**config.mk**
```make
export PLATFORM = asap7
export DESIGN_NAME = char_conv_flat
export DESIGN_NICKNAME = d
export VERILOG_FILES = /design/src/rtl/char_conv_if.sv /design/src/rtl/char_conv.sv /design/src/flat_wrapper.sv
export SDC_FILE = /design/constraint.sdc
export NUM_CORES = 1
export LEC_CHECK = 0
export ABC_AREA = 0
export BUFFER_PORTS_ARGS = -buffer_cell BUFx2_ASAP7_75t_R
export CORE_MARGIN = 1
export CORE_UTILIZATION = 33
export CORNER = TC
export CTS_CLUSTER_SIZE = 16
export DETAILED_ROUTE_END_ITERATION = 8
export PLACE_DENSITY = 0.62
export SKIP_CTS_REPAIR_TIMING = 1
export SKIP_LAST_GASP = 1
export SLEW_MARGIN = 40
export SYNTH_ARGS = -nofsm -noshare
export SYNTH_HDL_FRONTEND = slang
export SYNTH_SLANG_ARGS = --single-unit
```
**constraint.sdc**
```tcl
# times in ps, capacitances in fF
create_clock -name clk -period 235 [get_ports clk]
set_input_delay 0 -clock clk [delete_from_list [all_inputs] [get_ports clk]]
set_output_delay 0 -clock clk [all_outputs]
set_load 1 [all_outputs]
```
**src/rtl/char_conv_if.sv**
```systemverilog
// rtl/char_conv_if.sv - start/in launch and out/busy/done result bundle for char_conv
interface char_conv_if #(
    parameter int WIDTH  = 30,
    parameter int DIGITS = 10
);
    logic                  start;
    logic [WIDTH-1:0]      in;
    logic [6*DIGITS-1:0]   out;
    logic                  busy;
    logic                  done;

    // Control sequencer side: launches a conversion and collects the characters
    modport master (
        output start,
        output in,
        input  out,
        input  busy,
        input  done
    );

    // Converter side
    modport slave (
        input  start,
        input  in,
        output out,
        output busy,
        output done
    );
endinterface

```
**src/rtl/char_conv.sv**
```systemverilog
// rtl/char_conv.sv - MIX CHAR binary-to-character converter (double-dabble), CHAR_FAST_EN selects 2 bits/cycle
module char_conv #(
    parameter int WIDTH  = 30,
    parameter int DIGITS = 10
) (
    input  logic         clk,
    input  logic         reset,
    char_conv_if.slave   bus
);
    localparam int BCDW = 4 * DIGITS;
`ifdef CHAR_FAST_EN
    localparam int STEPS = 2;
`else
    localparam int STEPS = 1;
`endif
    localparam int ITERS = WIDTH / STEPS;
    localparam logic [4:0] LAST = 5'(ITERS - 1);
    localparam logic [6*DIGITS-1:0] ZERO_OUT = {DIGITS{6'd30}};

    typedef enum logic {IDLE, SHIFT} state_t;

    state_t                state, state_n;
    logic [WIDTH-1:0]      bin, bin_n, bin_s;
    logic [BCDW-1:0]       bcd, bcd_n, bcd_s;
    logic [4:0]            cnt, cnt_n;
    logic [6*DIGITS-1:0]   out_r, out_n;
    logic                  busy_r, busy_n;
    logic                  done_r, done_n;

    // Nibbles of 5 or more become 8+ after the next shift, so pre-add 3 to carry into the next decade
    function automatic logic [BCDW-1:0] add3(input logic [BCDW-1:0] b);
        logic [BCDW-1:0] r;
        r = b;
        for (int k = 0; k < DIGITS; k++) begin
            if (b[4*k +: 4] >= 4'd5) r[4*k +: 4] = b[4*k +: 4] + 4'd3;
        end
        return r;
    endfunction

    // Digit d becomes MIX character code 30+d; nibble 9 lands in the top byte
    function automatic logic [6*DIGITS-1:0] to_chars(input logic [BCDW-1:0] b);
        logic [6*DIGITS-1:0] r;
        r = '0;
        for (int k = 0; k < DIGITS; k++) begin
            r[6*k +: 6] = 6'd30 + {2'b00, b[4*k +: 4]};
        end
        return r;
    endfunction

    // One SHIFT cycle worth of adjust-and-shift steps, chained when two bits per cycle
    always_comb begin
        bcd_s = bcd;
        bin_s = bin;
        for (int s = 0; s < STEPS; s++) begin
            bcd_s = add3(bcd_s);
            {bcd_s, bin_s} = {bcd_s[BCDW-2:0], bin_s, 1'b0};
        end
    end

    // Next-state and datapath updates; the final shift writes out directly so there is no FINISH state
    always_comb begin
        state_n = state;
        bin_n   = bin;
        bcd_n   = bcd;
        cnt_n   = cnt;
        out_n   = out_r;
        busy_n  = busy_r;
        done_n  = 1'b0;
        case (state)
            IDLE: begin
                if (bus.start) begin
                    bin_n   = bus.in;
                    bcd_n   = '0;
                    cnt_n   = '0;
                    busy_n  = 1'b1;
                    state_n = SHIFT;
                end
            end
            SHIFT: begin
                bin_n = bin_s;
                bcd_n = bcd_s;
                cnt_n = cnt + 5'd1;
                if (cnt == LAST) begin
                    out_n   = to_chars(bcd_s);
                    done_n  = 1'b1;
                    busy_n  = 1'b0;
                    state_n = IDLE;
                end
            end
            default: begin
                state_n = IDLE;
                busy_n  = 1'b0;
            end
        endcase
    end

    // State and datapath registers; reset abandons any conversion without a done
    always_ff @(posedge clk) begin
        if (reset) begin
            state  <= IDLE;
            bin    <= '0;
            bcd    <= '0;
            cnt    <= '0;
            out_r  <= ZERO_OUT;
            busy_r <= 1'b0;
            done_r <= 1'b0;
        end else begin
            state  <= state_n;
            bin    <= bin_n;
            bcd    <= bcd_n;
            cnt    <= cnt_n;
            out_r  <= out_n;
            busy_r <= busy_n;
            done_r <= done_n;
        end
    end

    assign bus.out  = out_r;
    assign bus.busy = busy_r;
    assign bus.done = done_r;
endmodule

```
**src/flat_wrapper.sv**
```systemverilog
// flat-port wrapper written by rule: the top's interface ports become plain ports
module char_conv_flat 
#(
    parameter int WIDTH  = 30,
    parameter int DIGITS = 10
)
  (clk, reset, bus_start, bus_in, bus_out, bus_busy, bus_done);
  char_conv_if #(.WIDTH(WIDTH), .DIGITS(DIGITS)) bus_i ();
  input  logic clk;
  input  logic reset;
  input wire logic [$bits(bus_i.start)-1:0] bus_start;
  input wire logic [$bits(bus_i.in)-1:0] bus_in;
  output wire logic [$bits(bus_i.out)-1:0] bus_out;
  output wire logic [$bits(bus_i.busy)-1:0] bus_busy;
  output wire logic [$bits(bus_i.done)-1:0] bus_done;
  assign bus_i.start = bus_start;
  assign bus_i.in = bus_in;
  assign bus_out = bus_i.out;
  assign bus_busy = bus_i.busy;
  assign bus_done = bus_i.done;
  char_conv #(.WIDTH(WIDTH), .DIGITS(DIGITS)) u_core (.clk(clk), .reset(reset), .bus(bus_i));
endmodule
```
==> impl_metrics.csv, run 1 <==
group,metric,value,unit
clock_tree,cts-root-buf,"BUFx4",
synth,syn_nets,882,
worst_setup_path,critPathCaptureType,"register",
die,coreArea,319,um2
placed_design,post-place-ws,-10.4,ps
routing,drt_iter0_markers,181,
worst_setup_path,crit_path_max_fanout,7,
sta,holdWs,4.22,ps
cells_and_area,syn2layout_area_growth,25.3,%
sta,finClkSkew,6.81,ps
cells_and_area,antenna_cells,0,
global_route,grt_pass1_vias,6778,
routing,viasPerCell,6.49,
run,drv_cap,0,
hold_path,hold_path_class,"in -> reg",
worst_setup_path,worstPathCellList,"OR4x1, OR3x2, BUFx6f, OR2x2, OA211x2",
die,fp.dieH,20.0,um
pwr,p_leak,132,nW
routing,ant_nets,0,
sta,slew_headroom,71.0,%
die,dieArea,398,um2
synth,yosysTopAreaCell,"DFFHQNx1",
worst_setup_path,critPathArrivalTime,321,ps
sta,fmax,4120,MHz
synth,yosysTopAreaCellShare,37.8,%
synth,seq_area_frac_synth,37.8,%
sta,finalHoldViolCount,0,
clock_tree,clk_pin_slew,16,ps
worst_setup_path,r2r_end,"u_core.bus.out[6]",
sta,rsz0062_at_grt,"yes",
worst_setup_path,path_class,"reg -> reg",
routing,drcViolationCount,0,
placed_design,dp_hpwl,1410,um
sta,worst-slew-pin-transition,92.8,ps
synth,yosysUniqueCellTypes,26,
synth,ys_warn_count,1,
sta,drv_slew,0,
worst_setup_path,rrSetupSlack,-8,ps
clock_tree,cts.sinks,138,
placed_design,gp_congestion,0.522,
run_status,failed_checks,"setup timing",
cells_and_area,final_nets,1080,
placed_design,port_buffers,94,
die,start_util,33.3,%
clock_tree,numCtsBuffers,17,
global_route,grt_overflow_total,0,
global_route,grtUsageTotal,6.18,%
sta,fin_crit,243,ps
routing,vias,7742,
synth,synth_area,106,um2
pwr,powerDensity,14200,mW/mm2
clock_tree,cts_tree,"done",
cells_and_area,drive_above_1_share,43.4,%
pwr,power,1.89,mW
global_route,grt_max_degree,45,
sta,fin_ws,-7.71,ps
worst_setup_path,critical-path-max-stage-delay,60,ps
worst_setup_path,cp_data_required_time,313,ps
synth,netlist_instances,849,
routing,routedWlPerCell,1.75,um
die,die_w,20.0,um
die,num_rows,66,
synth,ys_ff_latch,138,
worst_setup_path,crit_end,"u_core.bus.out[6]",
routing,drt_wl_total,2090,um
synth,synth.avg_cell_area,0.125,um2
worst_setup_path,rr_worst_depth,5,
worst_setup_path,crit_path_top_delay_cell,"DFFHQNx2",
synth,ys_top_cells_by_area,"DFFHQNx1 (38%), NAND2x1 (6.1%), OA211x2 (5.9%)",
run_status,status,"finished, violations left",
global_route,grt_first_pass_wirelength,3270,um
worst_setup_path,startpoint_type,"register",
routing,drt_pass1_iterations,4,
worst_setup_path,r2r-start,"u_core.state",
sta,finalCritPeriodShare,103,%
sta,finalSetupViolCount,37,
clock_tree,clock_latency,87,ps
worst_setup_path,crit_start,"u_core.state",
clock_tree,clockBufferDepth,2,
die,ioPinCount,95,
pwr,vdd_ir_drop_max,0.00557,V
clock_tree,htreeDepth,4,
flip-flops by register name, indices dropped and copies added, names as in the netlist:
name	cells
u_core.bus.out	60
u_core.bcd	40
u_core.bin	30
u_core.cnt	5
u_core.bus.busy	1
u_core.bus.done	1
u_core.state	1
final cells by class:
class                   instances  area [um2]
flip-flops and latches        138        40.3
clock inverters                 7        1.40
inverters                      97        4.27
fillers                      1503         186
clock buffers                  25        6.55
well taps                     132        3.85
repair buffers                269        21.8
multi-input cells             524        55.2
power breakdown:
part | internal [mW] | leakage, nW | switching, mW
Clock | 0.621 | 11.2 | 0.324
Sequential | 0.720 | 30.3 | 0.0172
Combinational | 0.106 | 90.2 | 0.104
cells by family after synthesis:
family	synth area share, %
AND/OR/NAND/NOR	21.2
flip-flops	37.8
buffers and inverters	10.5
AO/OA/AOI/OAI	28.9
XOR/XNOR	1.66
stage by stage:
stage               instance area (um2)  std cells  util (%)  TNS [ps]
finish                              133       1192      41.7      -113
global route                        133       1192      41.7      -523
floorplan                           107        849         -     -73.9
CTS                                 126       1092      39.4      -173
detailed placement                  118       1060      36.9      -144
global placement                    118       1060      36.9     -75.6
worst min path at each step:
stage	start	to	slack, ps	cells past startpoint
after global routing	bus_in[29]	u_core.bin[29]	2	7
after global placement	bus_in[0]	u_core.bin[0]	40	3
after CTS	bus_in[0]	u_core.bin[0]	-53	3
after floorplan	bus_in[0]	u_core.bin[0]	23	2
after detailed placement	bus_in[0]	u_core.bin[0]	41	3
final	reset	u_core.bus.done	4	6
cell usage after synthesis:
master / n
DFFHQNx1: 138
INVx1: 97
BUFx2: 83
NAND2x1: 74
AO21x1: 62
OR3x1: 56
OA21x2: 55
OA211x2: 54
NOR2x1: 52
AOI21x1: 35
AOI211x1: 30
AND3x1: 29
AND2x2: 15
OR2x2: 11
OAI21x1: 10
XNOR2x2: 10
AO221x1: 8
NOR3x1: 8
OA31x2: 8
BUFx3: 5
AND4x1: 2
BUFx6f: 2
OR4x1: 2
BUFx4f: 1
OR3x2: 1
XOR2x2: 1
per-layer routing:
layer	wire, um	GRT usage [%]	part of all wire, %
M2	933	15.1	45
M3	986	11.3	47
M4	137	2.38	6.6
M5	34	1.50	1.6
M6	0	0	0
M7	0	0	0
placed cells by master, fill, tap and decap left out, drive strengths merged, types with 8 or more instances in the layout:
cell / count
OA211: 54
NOR3: 8
OR2: 11
OR3: 57
BUF: 294
AO21: 62
DFFHQN: 138
AND2: 15
AND3: 29
AO221: 8
XNOR2: 10
AOI21: 35
OA31: 8
NOR2: 52
AOI211: 30
OAI21: 10
NAND2: 75
INV: 101
OA21: 55
critical path, delay by kind of cell (launching register included):
| kind | cells | cell delay (ps) |
|---|---|---|
| and+or+nand+nor | 3 | 115 |
| DFF | 1 | 60 |
| AOI/OAI and AO/OA | 1 | 34 |
| buffers and inverters | 1 | 26 |
(Power assumes the default switching activity.)
==> run 2: changes to the inputs <==
CORE_ASPECT_RATIO = 0.9   (was default)
CTS_BUF_LIST = BUFx4_ASAP7_75t_R   (was default)
==> run 2 against run 1 <==
Compared with the run above: the flow still finishes with violations (setup timing); non-clock buffer count increased by 6; sequential share of layout area grew 1.0 points; clock power decreased by 52%; design area down 3.2%; combinational power hardly changed; wire length is 0.96% higher; first-iteration DRC count increased by 23%; register-to-register slack worse by 5 ps; utilization decreased by 0.94 points; critical path depth stayed put; global-route usage about the same; critical path type unchanged; critical endpoint unchanged.
==> impl_metrics.csv, run 2 (synthesis gave the netlist of run 1 again) <==
group,metric,value,unit
run_status,status,"finished, violations left",
run_status,failed_checks,"setup timing",
sta,rsz0062_at_grt,"yes",
pwr,power,1.39,mW
routing,wl_m4,163,um
placed_design,placedCellCount,1056,
clock_tree,cts_tree,"done",
routing,viasPerCell,6.50,
routing,ant_nets,0,
sta,worst-slew-pin-transition,101,ps
global_route,grt_overflow_total,0,
sta,fin_crit,248,ps
cells_and_area,final_util,40.8,%
sta,finalHoldViolCount,0,
clock_tree,numCtsBuffers,17,
die,ioPinCount,95,
worst_setup_path,path_class,"reg -> reg",
placed_design,dp_hpwl,1430,um
clock_tree,htreeDepth,4,
sta,fin_ws,-12.5,ps
routing,drt_pass1_iterations,4,
worst_setup_path,crit_start,"u_core.state",
clock_tree,clock_latency,76,ps
run,drv_cap,0,
placed_design,gp_congestion,0.520,
worst_setup_path,rr_worst_depth,5,
hold_path,hold_path_end,"u_core.bcd[6]",
cells_and_area,final_cell_count_no_fill,1188,
routing,vias,7724,
placed_design,port_buffers,94,
sta,finClkSkew,5.51,ps
cells_and_area,final_nets,1085,
routing,route.m3.wl,989,um
cells_and_area,drive_above_1_share,43.6,%
die,coreArea,316,um2
worst_setup_path,startpoint_type,"register",
worst_setup_path,r2r_end,"u_core.bus.out[6]",
clock_tree,clockBufferDepth,2,
global_route,grt_pass1_vias,6749,
routing,routedWlPerCell,1.78,um
sta,fmax,4040,MHz
die,start_util,33.6,%
global_route,grtUsageTotal,6.20,%
die,dieArea,398,um2
cells_and_area,largest_reg_flops,60,
cells_and_area,syn2layout_area_growth,21.3,%
clock_tree,cts.sinks,138,
routing,drt_iter0_markers,222,
worst_setup_path,crit_path_max_fanout,7,
sta,drv_slew,0,
pwr,p_leak,125,nW
cells_and_area,design_area,129,um2
worst_setup_path,cp_data_required_time,306,ps
pwr,powerDensity,10800,mW/mm2
clock_tree,cts-root-buf,"BUFx4",
cells_and_area,antenna_cells,0,
clock_tree,clk_pin_slew,26,ps
routing,drt_wl_total,2110,um
worst_setup_path,critPathArrivalTime,319,ps
hold_path,hold_path_class,"in -> reg",
cells_and_area,final_common_cell,"BUFx2",
routing,drt-m2-wl,920,um
die,num_rows,62,
worst_setup_path,r2r-start,"u_core.state",
pwr,vdd_ir_drop_max,0.00387,V
global_route,grt_max_degree,47,
sta,finalCritPeriodShare,105,%
die,fp.dieH,19.0,um
routing,drcViolationCount,0,
placed_design,place_area,118,um2
cells_and_area,layout_common_cells,"BUFx2 (187), DFFHQNx1 (137), INVx1 (96)",
worst_setup_path,rrSetupSlack,-13,ps
hold_path,hold_depth,5,
global_route,grt_first_pass_wirelength,3240,um
sta,slew_headroom,68.5,%
sta,finalSetupViolCount,29,
die,die_w,20.9,um
hold_path,hp-start,"bus_start",
worst_setup_path,critPathCaptureType,"register",
-- run 2: metrics by stage --
step | worst slack [ps] | hold slack [ps] | TNS, ps
floorplan | -7.24 | 22.9 | -73.9
finish | -12.5 | 6.84 | -111
detailed placement | -8.65 | 40.4 | -80.4
global placement | -8.08 | 41.2 | -44.1
global route | -16.6 | 3.20 | -407
CTS | -15.1 | -47.6 | -157
-- run 2: final cells by class --
| type | count | area [um2] |
|---|---|---|
| Fill cell | 1502 | 187 |
| Multi-Input combinational cell | 523 | 55.1 |
| Sequential cell | 138 | 40.3 |
| Timing Repair Buffer | 275 | 22.4 |
| Inverter | 97 | 4.27 |
| Tap cell | 124 | 3.62 |
| Clock buffer | 18 | 1.84 |
| Clock inverter | 13 | 1.59 |
-- run 2: how the worst max path moves through the flow --
stage | slack (ps) | to | depth (start not counted)
2_1_floorplan | -7 | u_core.bus.out[6] | 5
3_3_place_gp | -8 | u_core.bus.out[6] | 5
3_5_place_dp | -9 | u_core.bus.out[6] | 5
4_1_cts | -15 | u_core.bus.out[6] | 5
5_1_grt | -17 | u_core.bus.out[6] | 5
6_report | -13 | u_core.bus.out[6] | 5
-- run 2: metal layers --
layer | share of wire [%] | GRT usage (%) | up-vias
M7 | 0 | 0 | -
M3 | 47 | 11.3 | 296
M5 | 1.8 | 1.36 | 0
M6 | 0 | 0 | 0
M4 | 7.7 | 2.47 | 50
M2 | 44 | 15.3 | 4131
M1 | - | - | 3247
-- run 2: critical path, cell delays in order, from the launching register on --
cell and delay, ps:
DFFHQNx2 63, OR4x1 42, OR3x2 51, BUFx6f 27, OR2x2 23, OA211x2 34
-- run 2: where the power goes --
part | leakage [nW] | internal (mW) | switching (mW) | total, mW
logic | 91.6 | 0.106 | 0.103 | 0.210
clock network | 3.53 | 0.165 | 0.285 | 0.450
registers | 30.3 | 0.714 | 0.0182 | 0.732
total | 125 | 0.985 | 0.406 | 1.39
==> run 3: changes to the inputs <==
MAX_ROUTING_LAYER = M5   (was default)
==> run 3 against run 2 <==
Compared with the run above: the run still ends with setup timing unresolved; largest power group unchanged; clock power decreased by 1%; via count increased by 1.7%; first-iteration DRC count decreased by 24%; register-to-register slack got worse by 9 ps; global-route usage increased by 2.1 points; non-clock buffer count decreased by 4; maximum frequency decreased by 3.4%.
==> impl_metrics.csv, run 3 (synthesis gave the netlist of run 1 again) <==
group,metric,value,unit
run_status,status,"finished, violations left",
run_status,failed_checks,"setup timing",
global_route,grt_first_pass_wirelength,3310,um
cells_and_area,multi_input_area,55.2,um2
worst_setup_path,critPathArrivalTime,329,ps
cells_and_area,drive_above_1_share,43.5,%
worst_setup_path,crit_start,"u_core.cnt[0]",
hold_path,hold_path_end,"u_core.bus.out[3]",
cells_and_area,final_util,40.7,%
clock_tree,cts_tree,"done",
worst_setup_path,crit_path_max_fanout,20,
cells_and_area,seqCellArea,40.3,um2
die,ioPinCount,95,
placed_design,port_buffers,94,
sta,slew_headroom,56.7,%
global_route,busiest_layer,"M2",
routing,drt_wl_total,2210,um
worst_setup_path,path_delay_family,"simple AND/OR/NAND/NOR gates",
die,dieArea,398,um2
placed_design,placedCellCount,1053,
run,drv_cap,0,
sta,fmax,3900,MHz
hold_path,hold_depth,5,
routing,ant_nets,0,
cells_and_area,syn2layout_area_growth,21.0,%
die,fp.dieH,19.0,um
routing,drt_pass1_iterations,4,
worst_setup_path,path_buf_inv,1,
cells_and_area,layout_common_cells,"BUFx2 (189), DFFHQNx1 (137), INVx1 (96)",
routing,vias,7855,
pwr,p_leak,126,nW
hold_path,hold_path_class,"in -> reg",
cells_and_area,final_nets,1082,
sta,holdWs,8.16,ps
worst_setup_path,rr_worst_depth,5,
worst_setup_path,rrSetupSlack,-21,ps
worst_setup_path,worstPathCellList,"OR4x1, OR3x2, BUFx6f, OR2x2, OA211x2",
routing,drt_iter0_markers,169,
sta,fin_ws,-21.2,ps
cells_and_area,largest_reg_flops,60,
routing,routedWlPerCell,1.86,um
die,die_w,20.9,um
clock_tree,htreeDepth,4,
global_route,grt_overflow_total,0,
global_route,m4_usage,2.06,%
global_route,grt_max_degree,45,
worst_setup_path,critical-path-max-stage-delay,69,ps
clock_tree,cts.sinks,138,
die,start_util,33.6,%
pwr,powerDensity,10800,mW/mm2
sta,fin_crit,256,ps
clock_tree,cts-root-buf,"BUFx4",
global_route,grt_use_m3,11.5,%
worst_setup_path,startpoint_type,"register",
sta,finalSetupViolCount,80,
worst_setup_path,critPathCaptureType,"register",
worst_setup_path,path_class,"reg -> reg",
pwr,power,1.39,mW
hold_path,hp-start,"reset",
placed_design,gp_congestion,0.587,
sta,finalCritPeriodShare,109,%
die,num_rows,62,
worst_setup_path,r2r_end,"u_core.bus.out[6]",
worst_setup_path,crit_path_top_delay_cell,"DFFHQNx1",
clock_tree,clk_pin_slew,25,ps
global_route,grtUsageTotal,8.28,%
clock_tree,numCtsBuffers,17,
cells_and_area,design_area,129,um2
clock_tree,clock_latency,77,ps
sta,finalHoldViolCount,0,
routing,viasPerCell,6.62,
pwr,vdd_ir_drop_max,0.00345,V
cells_and_area,fillers,1504,
sta,worst-slew-pin-transition,138,ps
routing,drcViolationCount,0,
sta,drv_slew,0,
worst_setup_path,r2r-start,"u_core.cnt[0]",
sta,finClkSkew,4.94,ps
die,coreArea,316,um2
placed_design,dp_hpwl,1450,um
placed_design,place_area,118,um2
worst_setup_path,cp_data_required_time,307,ps
global_route,grt_pass1_vias,6736,
cells_and_area,antenna_cells,0,
cells_and_area,final_cell_count_no_fill,1186,
cells_and_area,final_common_cell,"BUFx2",
clock_tree,clockBufferDepth,2,
global_route,gr-usage-m2,16.1,%
sta,rsz0062_at_grt,"yes",
[run 3: cell types whose count changed in the layout (fill, tap and decap cells not counted), sizes merged]
cell     change
NAND2        +1
BUF          -5
CKINVDC      -2
INV          +4
[run 3: layout make-up]
class	instances	area share, %
clock buffers	17	1.35
clock inverters	15	0.974
inverters	97	3.32
multi-input cells	524	42.9
flip-flops and latches	138	31.3
well taps	124	2.81
repair buffers	271	17.4
[run 3: worst register-to-register path, delay by kind of cell (launching register included)]
family / cells / stage delay [ps]
and+or+nand+nor: 3 / 122
DFF: 1 / 69
buffers and inverters: 1 / 28
AOI/OAI and AO/OA: 1 / 34
[run 3: stage by stage]
| stage | TNS [ps] | worst slack, ps |
|---|---|---|
| floorplan | -73.9 | -7.24 |
| global placement | -634 | -19.4 |
| detailed placement | -864 | -23.1 |
| CTS | -939 | -26.0 |
| global route | -993 | -25.1 |
| finish | -647 | -21.2 |
[run 3: worst max path at each step]
stage               cells past startpoint                 to  slack, ps
global placement                        5  u_core.bus.out[6]        -19
detailed placement                      5  u_core.bus.out[6]        -23
finish                                  5  u_core.bus.out[6]        -21
floorplan                               5  u_core.bus.out[6]         -7
CTS                                     5  u_core.bus.out[6]        -26
global route                            5  u_core.bus.out[6]        -25
[run 3: report_power, final]
group / internal, mW / switching (mW)
combinational: 0.108 / 0.105
clock: 0.159 / 0.286
sequential: 0.714 / 0.0180
[run 3: layer usage]
layer | routed length [um] | vias to the layer above
M3 | 1020 | 266
M7 | 0 | -
M5 | 39 | 0
M6 | 0 | 0
M4 | 136 | 50
M1 | - | 3243
M2 | 1010 | 4296
